--- config.mk ---
export PLATFORM = asap7
export DESIGN_NAME = pulse_meter
export DESIGN_NICKNAME = d
export VERILOG_FILES = /design/src/rtl/pulse_meter.sv
export SDC_FILE = /design/constraint.sdc
export NUM_CORES = 1
export LEC_CHECK = 0
export BUFFER_PORTS_ARGS = -buffer_cell BUFx2_ASAP7_75t_R
export CELL_PAD_IN_SITES_DETAIL_PLACEMENT = 1
export CELL_PAD_IN_SITES_GLOBAL_PLACEMENT = 2
export CORE_UTILIZATION = 30
export CORNER = TC
export CTS_BUF_LIST = BUFx8_ASAP7_75t_R
export DETAILED_ROUTE_END_ITERATION = 6
export PLACE_DENSITY = 0.72
export SLEW_MARGIN = 10
export SYNTH_ARGS = -nofsm -noshare
export SYNTH_HDL_FRONTEND = slang
export SYNTH_SLANG_ARGS = --single-unit
--- constraint.sdc ---
# times in ps, capacitances in fF
create_clock -name clk -period 313 [get_ports clk]
set_input_delay 46.95 -clock clk [delete_from_list [all_inputs] [get_ports clk]]
set_output_delay 46.95 -clock clk [all_outputs]
set_load 1 [all_outputs]
--- src/rtl/pulse_meter.sv ---
// pulse_meter: measures how long sig stays high, in whole milliseconds.
// Tick length is FREQUENCY/1000 clock cycles.
// Optional two-flop input synchroniser: define PULSE_METER_SYNC_EN.
// Without it, sig is used directly and must already be synchronous to clk.

`ifndef FREQUENCY
`define FREQUENCY 10000
`endif

module pulse_meter #(
  parameter int WIDTH = 8
) (
  input  logic             clk,
  input  logic             rst,
  input  logic             arm,
  input  logic             sig,
  output logic             busy,
  output logic [WIDTH-1:0] ms,
  output logic             overflow,
  output logic             valid,
  input  logic             ready
);

  localparam int T  = `FREQUENCY / 1000;
  localparam int SW = (T > 1) ? $clog2(T) : 1;
  localparam logic [SW-1:0]    T_M1   = SW'(T - 1);
  localparam logic [WIDTH-1:0] MS_MAX = '1;

  typedef enum logic [1:0] {IDLE, ARMED, MEASURE, DONE} state_t;

  state_t           state_q, state_d;
  logic             sig_s, sig_p_q;
  logic             rise, fall;
  logic [SW-1:0]    sub_q, sub_d, base_sub;
  logic [WIDTH-1:0] ms_q, ms_d, base_ms;
  logic             ov_q, ov_d, base_ov;
  logic             advance;

`ifdef PULSE_METER_SYNC_EN
  logic [1:0] sync_q;

  // Two-flop synchroniser for a sig that may come straight from a pin
  always_ff @(posedge clk) begin
    if (rst) sync_q <= '0;
    else     sync_q <= {sync_q[0], sig};
  end

  assign sig_s = sync_q[1];
`else
  assign sig_s = sig;
`endif

  // Previous sample of sig_s for edge detection
  always_ff @(posedge clk) begin
    if (rst) sig_p_q <= 1'b0;
    else     sig_p_q <= sig_s;
  end

  assign rise = sig_s & ~sig_p_q;
  assign fall = ~sig_s & sig_p_q;

  // State register
  always_ff @(posedge clk) begin
    if (rst) state_q <= IDLE;
    else     state_q <= state_d;
  end

  // Next-state logic
  always_comb begin
    state_d = state_q;
    case (state_q)
      IDLE:    if (arm)   state_d = ARMED;
      ARMED:   if (rise)  state_d = MEASURE;
      MEASURE: if (fall)  state_d = DONE;
      DONE:    if (ready) state_d = IDLE;
      default:            state_d = IDLE;
    endcase
  end

  // Output decode
  always_comb begin
    busy  = (state_q == ARMED) || (state_q == MEASURE);
    valid = (state_q == DONE);
  end

  // Sub-ms down-counter and ms accumulator. The rising-edge cycle is itself a
  // high cycle, so MEASURE entry counts it on top of the cleared state.
  always_comb begin
    base_sub = (state_q == ARMED) ? T_M1 : sub_q;
    base_ms  = (state_q == ARMED) ? '0   : ms_q;
    base_ov  = (state_q == ARMED) ? 1'b0 : ov_q;
    advance  = ((state_q == ARMED) && rise) || ((state_q == MEASURE) && sig_s);
    sub_d    = sub_q;
    ms_d     = ms_q;
    ov_d     = ov_q;
    if (advance) begin
      ov_d = base_ov;
      if (base_sub == '0) begin
        sub_d = T_M1;
        if (base_ms == MS_MAX) begin
          ms_d = base_ms;
          ov_d = 1'b1;
        end else begin
          ms_d = base_ms + WIDTH'(1);
        end
      end else begin
        sub_d = base_sub - SW'(1);
        ms_d  = base_ms;
      end
    end
  end

  // Measurement registers; held outside ARMED/MEASURE so the result is stable
  always_ff @(posedge clk) begin
    if (rst) begin
      sub_q <= T_M1;
      ms_q  <= '0;
      ov_q  <= 1'b0;
    end else begin
      sub_q <= sub_d;
      ms_q  <= ms_d;
      ov_q  <= ov_d;
    end
  end

  assign ms       = ms_q;
  assign overflow = ov_q;

endmodule
==> run summary, run 1 <==
Crit. End Element -> flop
Ratio of cells with drive above 1 in the final layout -> 0.4104
Hold Crit Class -> primary input to flop
Synth top area cells -> DFFHQNx1 (33%), OA211x2 (7.3%), NOR2x1 (5.5%)
Hold Path End -> state_q[1]$_SDFFE_PP0P_
Kind of critical path -> flop to flop
Die W -> 8.904 um
Fin crit share -> 0.8149
Residual DRC -> 0
R2r endpoint -> ms[5]$_SDFFE_PP0P_
Max VDD drop -> 2.450 mV
Hold buffers post-CTS -> 0
Syn Area/Cell -> 0.1222 um2
Synth top cells by count -> DFFHQNx1 (16), INVx1 (15), NOR2x1 (9), OA211x2 (9)
Syn-to-layout area delta -> 20.90%
Worst Path Buf+Inv -> 0
Max clock buf depth -> 2
Hold path startpoint -> rst
R2R cell count -> 5
WP data required -> 354 ps
Final Setup Violations -> 0
Synth top area share -> 0.3262
Reg2reg start -> ms[3]$_SDFFE_PP0P_
Critical Path Source -> ms[3]$_SDFFE_PP0P_
Most area-hungry cell type in the Yosys netlist -> DFFHQNx1
Power Dens Cells -> 8544 mW/mm2
Top-count cell post-synth -> DFFHQNx1
Skew final -> 2.244 ps
Ys Warns -> 1
Ports -> 16
Post-synth top flop -> DFFHQNx1
Hold Fails Final Rpt -> 0
Wire per inst -> 1.620 um
Mapped Nets -> 122
Slew headroom -> 0.7220
Via density per instance -> 5.755
CP Data Arrival Time -> 296 ps
Clock transition at path regs -> 15 ps
Max H-tree Level -> 1
Maxcap violations -> 0
Worst-path cell chain -> OR4x1, AO211x2, OA211x2, OA211x2, OA21x2
Clock root buffer -> BUFx8
Count of cell types in the netlist -> 26
Hold Path Cell Cnt -> 2
Clk sink count -> 16
Post-Syn Instances -> 117
Top cell family by delay on the critical path -> compound AO/OA/AOI/OAI gates
Fin Setup TNS -> 0 ps
Post-route core utilization -> 0.3735
Register area share after synthesis -> 0.3262
Clock latency on the worst-skew pair -> 45 ps
GRT Total Usage -> 0.04907
CTS tree -> built
Vias in the first global route -> 1121
Slowest cell on crit path -> DFFHQNx1
First-pass GRT wire length -> 487 um
Via count -> 1059
Placer Congestion -> 0.4848
Leak -> 16.02 nW
Rows -> 25
Gates resized, CTS repair -> 0
Initial core utilization -> 0.3090
DRT Wirelength -> 298 um
Die area -> 79.28 um2
Most frequent CP cell -> OA211x2
Status -> finished clean
Tmin final -> 255.1 ps
Largest net degree at the start of global routing -> 13
Post-Synthesis Cell Area -> 14.30 um2
Asr flop ratio synth -> 0
Largest stage delay, worst path -> 68 ps
Number of nets in the layout -> 140
R2R setup slack -> 58 ps
#FFs+latches synth -> 16
Routed Antenna Nets -> 0
Setup crit start kind -> flop
Least-Margin Pin Slew -> 88.97 ps
Die height -> 8.904 um
Crit-path max FO -> 5
Grt ovf -> 0
Core ar. -> 46.29 um2
TritonRoute pass-1 iters -> 3
DP HPWL -> 233.4 um
Final-layout fill cell count -> 298
Max frequency -> 3920 MHz
Ant. Diodes -> 0
DR iter-0 viols -> 13
RSZ-0062 raised after global routing -> false
Buffers on Ports -> 15
Post-CTS Repair Setup Buffers -> 0
TritonCTS Buffers -> 3
Max Slew Vio Count -> 0
-- cell families (layout without fill, tap and decap cells) --
family	Yosys count	in the layout	synth area share
simple gates	43	43	0.2752
compound gates	33	33	0.2681
buf+inv	22	39	0.09684
flops	16	16	0.3262
xor+xnor	3	3	0.03364
-- cell usage in the layout, fill, tap and decap left out, types with 5 or more instances in the layout --
| master | count |
|---|---|
| AND2x2 | 6 |
| AND4x1 | 5 |
| AO21x1 | 7 |
| BUFx2 | 15 |
| DFFHQNx1 | 16 |
| INVx1 | 15 |
| NAND2x1 | 5 |
| NOR2x1 | 9 |
| OA211x2 | 9 |
| OA21x2 | 7 |
| OR2x2 | 5 |
-- stage by stage --
| stage | instance area, um2 | total power, mW | setup WS [ps] | instances | hold slack (ps) |
|---|---|---|---|---|---|
| 2_1_floorplan | 14.30 | 0.08200 | 69.72 | 117 | 53.99 |
| 3_3_place_gp | 16.59 | 0.08476 | 53.85 | 180 | 72.36 |
| 3_5_place_dp | 16.59 | 0.08479 | 53.37 | 180 | 72.72 |
| 4_1_cts | 17.29 | 0.1486 | 58.25 | 184 | 24.18 |
| 5_1_grt | 17.29 | 0.1509 | 52.43 | 184 | 25.20 |
| 6_report | 17.29 | 0.1477 | 57.92 | 184 | 23.74 |
-- state kept, by name, summed over array words and instances (netlist names) --
name,cells
ms,8
overflow,1
sig_p_q,1
state_q,2
sub_q,4
-- worst register-to-register path: stages (launching register included) --
cell	delay, ps
DFFHQNx1	68
OR4x1	48
AO211x2	33
OA211x2	41
OA211x2	39
OA21x2	24
-- worst max-delay path by stage --
stage | end | slack (ps) | cells after the start
final | ms[5]$_SDFFE_PP0P_ | 58 | 5
after global routing | sub_q[1]$_SDFFE_PP0P_ | 52 | 5
after CTS | ms[5]$_SDFFE_PP0P_ | 58 | 5
after detailed placement | sub_q[1]$_SDFFE_PP0P_ | 53 | 5
after global placement | sub_q[1]$_SDFFE_PP0P_ | 54 | 5
after floorplan | ms[5]$_SDFFE_PP0P_ | 70 | 5
-- layer usage --
metal,global-route usage,vias to the layer above,routed length [um],share of wire
M1,-,440,-,-
M2,0.1015,575,121,0.41
M3,0.1041,30,151,0.51
M4,0.01889,14,17,0.057
M5,0.01209,0,8,0.027
M6,0,0,0,0
M7,0,-,0,0
-- area by class of cell --
| class | count | area [um2] | share of cell area |
|---|---|---|---|
| flip-flops and latches | 16 | 4.666 | 0.2698 |
| clock buffers | 4 | 0.6998 | 0.04047 |
| well taps | 50 | 1.458 | 0.08432 |
| multi-input cells | 79 | 8.252 | 0.4772 |
| repair buffers | 19 | 1.443 | 0.08347 |
| inverters | 16 | 0.7727 | 0.04469 |
-- power by group --
part	total [mW]	leakage [nW]	switching [mW]	internal, mW
Clock	0.0650	0.955	0.0218	0.0432
Sequential	0.0638	3.51	0.00120	0.0626
Combinational	0.0190	11.6	0.0108	0.00814
Note: power is estimated with default switching activity, not from simulation.
==> run 2: changes to the inputs <==
--- a/config.mk
+++ b/config.mk
@@ -5,6 +5,7 @@
 export SDC_FILE = /design/constraint.sdc
 export NUM_CORES = 1
 export LEC_CHECK = 0
+export ABC_AREA = 1
 export BUFFER_PORTS_ARGS = -buffer_cell BUFx2_ASAP7_75t_R
 export CELL_PAD_IN_SITES_DETAIL_PLACEMENT = 1
 export CELL_PAD_IN_SITES_GLOBAL_PLACEMENT = 2
@@ -12,7 +13,7 @@
 export CORNER = TC
 export CTS_BUF_LIST = BUFx8_ASAP7_75t_R
 export DETAILED_ROUTE_END_ITERATION = 6
-export PLACE_DENSITY = 0.72
+export PLACE_DENSITY = 0.73
 export SLEW_MARGIN = 10
 export SYNTH_ARGS = -nofsm -noshare
 export SYNTH_HDL_FRONTEND = slang
==> constraint.sdc (replaced) <==
# times in ps, capacitances in fF
create_clock -name clk -period 210 [get_ports clk]
set_input_delay 31.5 -clock clk [delete_from_list [all_inputs] [get_ports clk]]
set_output_delay 31.5 -clock clk [all_outputs]
set_load 1 [all_outputs]
==> run summary, run 2 <==
Buffers on Ports -> 15
DR iter-0 viols -> 19
M3 WL -> 195 um
Power Dens Cells -> 12760 mW/mm2
Clock root buffer -> BUFx8
Hold buffers post-CTS -> 0
Setup crit start kind -> flop
Hold Crit Class -> primary input to flop
#FFs+latches synth -> 16
Post-synth top flop -> DFFHQNx1
Syn Area/Cell -> 0.1249 um2
Via density per instance -> 5.250
Die height -> 9.553 um
Min Hold Slack -> 11.64 ps
Max clock buf depth -> 2
Leak -> 24.63 nW
Post-route setup slack -> -41.37 ps
DP HPWL -> 301.5 um
Sequential fraction of design power -> 0.336
Most area-hungry cell type in the Yosys netlist -> DFFHQNx1
Hold Fails Final Rpt -> 0
Crit. End Element -> flop
Ant. Diodes -> 0
Final Setup Violations -> 15
Tmin final -> 251.4 ps
Ys Warns -> 1
Net Sw Frac -> 0.3253
Clock transition at path regs -> 14 ps
Number of nets in the layout -> 205
Crit-path max FO -> 3
Clock latency on the worst-skew pair -> 44 ps
RSZ-0062 raised after global routing -> true
Core ar. -> 54.72 um2
Largest net degree at the start of global routing -> 10
Count of cell types in the netlist -> 30
Grt ovf -> 0
Comb pwr share -> 0.406
Kind of critical path -> flop to flop
Most common cell after layout, fill and taps aside -> BUFx3
Ratio of cells with drive above 1 in the final layout -> 0.4949
First-pass GRT wire length -> 620 um
Residual DRC -> 0
Vias in the first global route -> 1387
Post-Syn Instances -> 137
Violated checks -> setup timing
Max frequency -> 3978 MHz
Fin Setup TNS -> -488.0 ps
Maxcap violations -> 0
Synth top area share -> 0.2726
Max VDD drop -> 2.770 mV
Wire per inst -> 1.480 um
Most frequent cells in the layout -> BUFx3 (44), INVx1 (17), NAND2x1 (17), DFFHQNx1 (16), BUFx2 (14)
CTS tree -> built
GRT Total Usage -> 0.05478
Rows -> 27
Mapped Nets -> 142
Register area share after synthesis -> 0.2726
Asr flop ratio synth -> 0
TritonCTS Buffers -> 3
Die W -> 9.553 um
Skew final -> 1.458 ps
Psw -> 0.1002 mW
CP Data Arrival Time -> 293 ps
Max H-tree Level -> 1
WP data required -> 251 ps
Initial core utilization -> 0.3128
Max reg flops -> 8
Die area -> 91.26 um2
Post-Synthesis Cell Area -> 17.12 um2
Via count -> 1323
Placer Congestion -> 0.5194
Syn-to-layout area delta -> 40.97%
Internal power -> 0.2077 mW
Ports -> 16
Status -> finished, violations left
Least-Margin Pin Slew -> 44.57 ps
Fin crit share -> 1.197
Uppermost layer routed -> M5
DRT Wirelength -> 373 um
Clk sink count -> 16
Routed Antenna Nets -> 0
Slew headroom -> 0.8607
TritonRoute pass-1 iters -> 3
Synth top cells by count -> INVx1 (19), NAND2x1 (18), DFFHQNx1 (16)
Max Slew Vio Count -> 0
Wire length on M2 -> 155 um
Synth top area cells -> DFFHQNx1 (27%), NAND2x1 (9.2%), AOI21x1 (6.1%)
M4 Routed Length -> 16 um
Top-count cell post-synth -> INVx1
Clk pwr share -> 0.258
-- run 2: changes by cell type in the layout (fill, tap and decap cells not counted), moves of 3 or more --
cell and change:
OR2x2 -5, NAND2x2 +3, AND4x1 -4, BUFx3 +40, OAI21x1 +7, NOR2x2 +9
BUFx6f +3, OA211x2 -7, AOI21x1 +6, NAND2x1 +12, AND2x2 -3, INVx2 +3
-- run 2: cells by family after synthesis --
group	after synthesis	synth area share
flip-flops	16	0.2726
buffers and inverters	28	0.1175
AO/OA/AOI/OAI	35	0.2300
AND/OR/NAND/NOR	58	0.3799
-- run 2: final cells by class --
type | instances | area (um2)
tap | 54 | 1.575
sequential | 16 | 4.666
clock buffer | 3 | 0.5249
fill | 367 | 30.59
multi-input combinational | 94 | 10.76
inverter | 24 | 1.298
timing repair buffer | 61 | 5.307
-- run 2: final timing paths --
check,cells past startpoint,from,endpoint,slack (ps)
max,10,state_q[1]$_SDFFE_PP0P_,ms[2]$_SDFFE_PP0P_,-41
min,2,rst,sig_p_q$_SDFF_PP0_,12
max reg2reg,10,state_q[1]$_SDFFE_PP0P_,ms[2]$_SDFFE_PP0P_,-41
min reg2reg,2,overflow$_SDFFE_PP0P_,overflow$_SDFFE_PP0P_,76
-- run 2: layer usage --
metal / vias to the layer above / GRT usage
M5: 0 / 0.01248
M4: 8 / 0.01424
M1: 564 / -
M6: 0 / 0
M3: 39 / 0.1175
M7: - / 0
M2: 712 / 0.1191
-- run 2: power groups by stage --
stage | Clock, mW | Combinational [mW] | Sequential (mW)
3_3_place_gp | 0 | 0.109 | 0.106
2_1_floorplan | 0 | 0.0770 | 0.107
5_1_grt | 0.0840 | 0.131 | 0.104
4_1_cts | 0.0805 | 0.123 | 0.103
6_report | 0.0795 | 0.125 | 0.103
3_5_place_dp | 0 | 0.111 | 0.106
-- run 2: through the flow --
step	total power [mW]	std cells	utilization	setup slack (ps)	cell area, um2
finish	0.3079	252	0.4410	-41.37	24.13
floorplan	0.1836	137	-	-50.67	17.09
detailed placement	0.2170	244	0.4159	-49.00	22.76
CTS	0.3072	251	0.4381	-41.29	23.97
global placement	0.2153	244	0.4159	-44.47	22.76
global route	0.3181	252	0.4410	-50.20	24.13
-- run 2: timing repair --
item | in CTS | in global routing
setup buffers | 3 | 1
setup endpoints to repair | 15 | 15
gates resized for setup | 7 | 2
pin swaps | 3 | 6
gates cloned | 1 | 0
-- run 2: worst max-delay path, stage by stage, from the launching register on --
cell and delay, ps:
DFFHQNx1 58, BUFx6f 25, INVx8 8, NOR2x2 18, INVx4 12, NAND2x2 20
NOR2x1 16, OR4x1 41, BUFx3 21, OAI21x1 16, NOR2x2 11
==> run 3: changes to the inputs <==
--- a/config.mk
+++ b/config.mk
@@ -6,7 +6,7 @@
 export NUM_CORES = 1
 export LEC_CHECK = 0
 export ABC_AREA = 1
-export BUFFER_PORTS_ARGS = -buffer_cell BUFx2_ASAP7_75t_R
+export BUFFER_PORTS_ARGS = -buffer_cell BUFx4_ASAP7_75t_R
 export CELL_PAD_IN_SITES_DETAIL_PLACEMENT = 1
 export CELL_PAD_IN_SITES_GLOBAL_PLACEMENT = 2
 export CORE_UTILIZATION = 30
==> run summary, run 3 (synthesis results as in run 2) <==
TritonCTS Buffers -> 3
Via density per instance -> 5.253
Wire per inst -> 1.557 um
Net Sw Frac -> 0.3094
Finished Cell Area -> 25.50 um2
Max reg flops -> 8
Sequential fraction of design power -> 0.304
Design Power -> 0.3397 mW
Via count -> 1329
Ports -> 16
Clock latency on the worst-skew pair -> 44 ps
Fin crit share -> 1.208
Violated checks -> setup timing
Syn-to-layout area delta -> 48.98%
Most common cell after layout, fill and taps aside -> BUFx3
Grt ovf -> 0
Residual DRC -> 0
Slew headroom -> 0.8550
First-pass GRT wire length -> 654 um
Vias in the first global route -> 1383
Crit. End Element -> flop
Max H-tree Level -> 1
Rows -> 27
Power Dens Cells -> 13320 mW/mm2
Die W -> 9.553 um
Place WS -> -49.48 ps
Setup crit start kind -> flop
Kind of critical path -> flop to flop
Number of nets in the layout -> 205
DRT Wirelength -> 394 um
Ant. Diodes -> 0
Max clock buf depth -> 2
Leak -> 27.87 nW
CTS tree -> built
Largest net degree at the start of global routing -> 10
Final Setup Violations -> 15
Maxcap violations -> 0
DP HPWL -> 308.4 um
Max Slew Vio Count -> 0
Hold Fails Final Rpt -> 0
Die height -> 9.553 um
Comb pwr share -> 0.410
Initial core utilization -> 0.3128
RSZ-0062 raised after global routing -> true
Max VDD drop -> 4.369 mV
Hold buffers post-CTS -> 0
TritonRoute pass-1 iters -> 2
Clk sink count -> 16
Buffers on Ports -> 15
Clk pwr share -> 0.286
Tmin final -> 253.7 ps
Ratio of cells with drive above 1 in the final layout -> 0.5075
Crit-path max FO -> 3
Routed Antenna Nets -> 0
Status -> finished, violations left
Clock transition at path regs -> 14 ps
Psw -> 0.1051 mW
CP Data Arrival Time -> 295 ps
Die area -> 91.26 um2
Dpl cell area -> 22.99 um2
Core ar. -> 54.72 um2
GRT Total Usage -> 0.05900
DR iter-0 viols -> 14
Max frequency -> 3941 MHz
Clock root buffer -> BUFx8
Post-route setup slack -> -43.74 ps
Placer Congestion -> 0.5119
Hold Crit Class -> primary input to flop
Least-Margin Pin Slew -> 46.40 ps
Skew final -> 1.806 ps
Most frequent cells in the layout -> BUFx3 (36), INVx1 (17), NAND2x1 (17), DFFHQNx1 (16)
Post-route core utilization -> 0.4660
Internal power -> 0.2346 mW
Min Hold Slack -> 14.49 ps
WP data required -> 251 ps
==> run 3: changes by cell type in the layout (fill, tap and decap cells not counted), moves of 8 or more <==
cell    change
BUFx6f     +10
BUFx4      +13
BUFx2      -14
BUFx3       -8
==> run 3: area by class of cell <==
type / instances / area [um2]
fill: 374 / 29.22
tap: 54 / 1.575
sequential: 16 / 4.666
timing repair buffer: 62 / 6.371
clock buffer: 4 / 0.6998
multi-input combinational: 93 / 10.91
inverter: 24 / 1.283
==> run 3: through the flow <==
| step | instances | TNS, ps |
|---|---|---|
| final | 253 | -498.5 |
| after global routing | 253 | -665.0 |
| after CTS | 253 | -498.1 |
| after detailed placement | 241 | -521.0 |
| after global placement | 241 | -469.8 |
| after floorplan | 137 | -435.2 |
==> run 3: repair_timing <==
| item | 4_1_cts | 5_1_grt |
|---|---|---|
| setup buffers | 8 | 0 |
| cloned | 0 | 0 |
| pin swaps | 12 | 6 |
| resized for setup | 21 | 3 |
| endpoints found under the setup margin | 15 | 16 |
==> run 3: layer usage <==
metal  GRT usage  routed length [um]  up-vias
M1             -                   -      564
M7             0                   0        -
M3        0.1306                 209       29
M2        0.1235                 164      727
M6             0                   0        0
M5       0.01152                   5        0
M4       0.01700                  15        9
==> run 3: critical path: stages (launching register included) <==
cell	delay, ps
DFFHQNx1	58
BUFx6f	25
BUFx3	20
AOI21x1	14
NAND2x1	26
NOR2x1	17
OR4x1	40
BUFx3	22
OAI21x1	17
NOR2x2	11
==> run 3: power groups by stage <==
stage	Combinational (mW)	Clock [mW]	Sequential [mW]
final	0.139	0.0972	0.103
after global routing	0.145	0.102	0.104
after CTS	0.138	0.0980	0.103
after detailed placement	0.112	0	0.106
after global placement	0.111	0	0.106
after floorplan	0.0770	0	0.107
==> run 3: path summary, 6_finish.rpt <==
kind                      startpoint                  to  slack, ps  cells past startpoint
max          state_q[1]$_SDFFE_PP0P_  ms[2]$_SDFFE_PP0P_        -44                      9
min                              rst  ms[6]$_SDFFE_PP0P_         14                      2
max reg2reg  state_q[1]$_SDFFE_PP0P_  ms[2]$_SDFFE_PP0P_        -44                      9
min reg2reg       ms[4]$_SDFFE_PP0P_  ms[4]$_SDFFE_PP0P_         75                      2
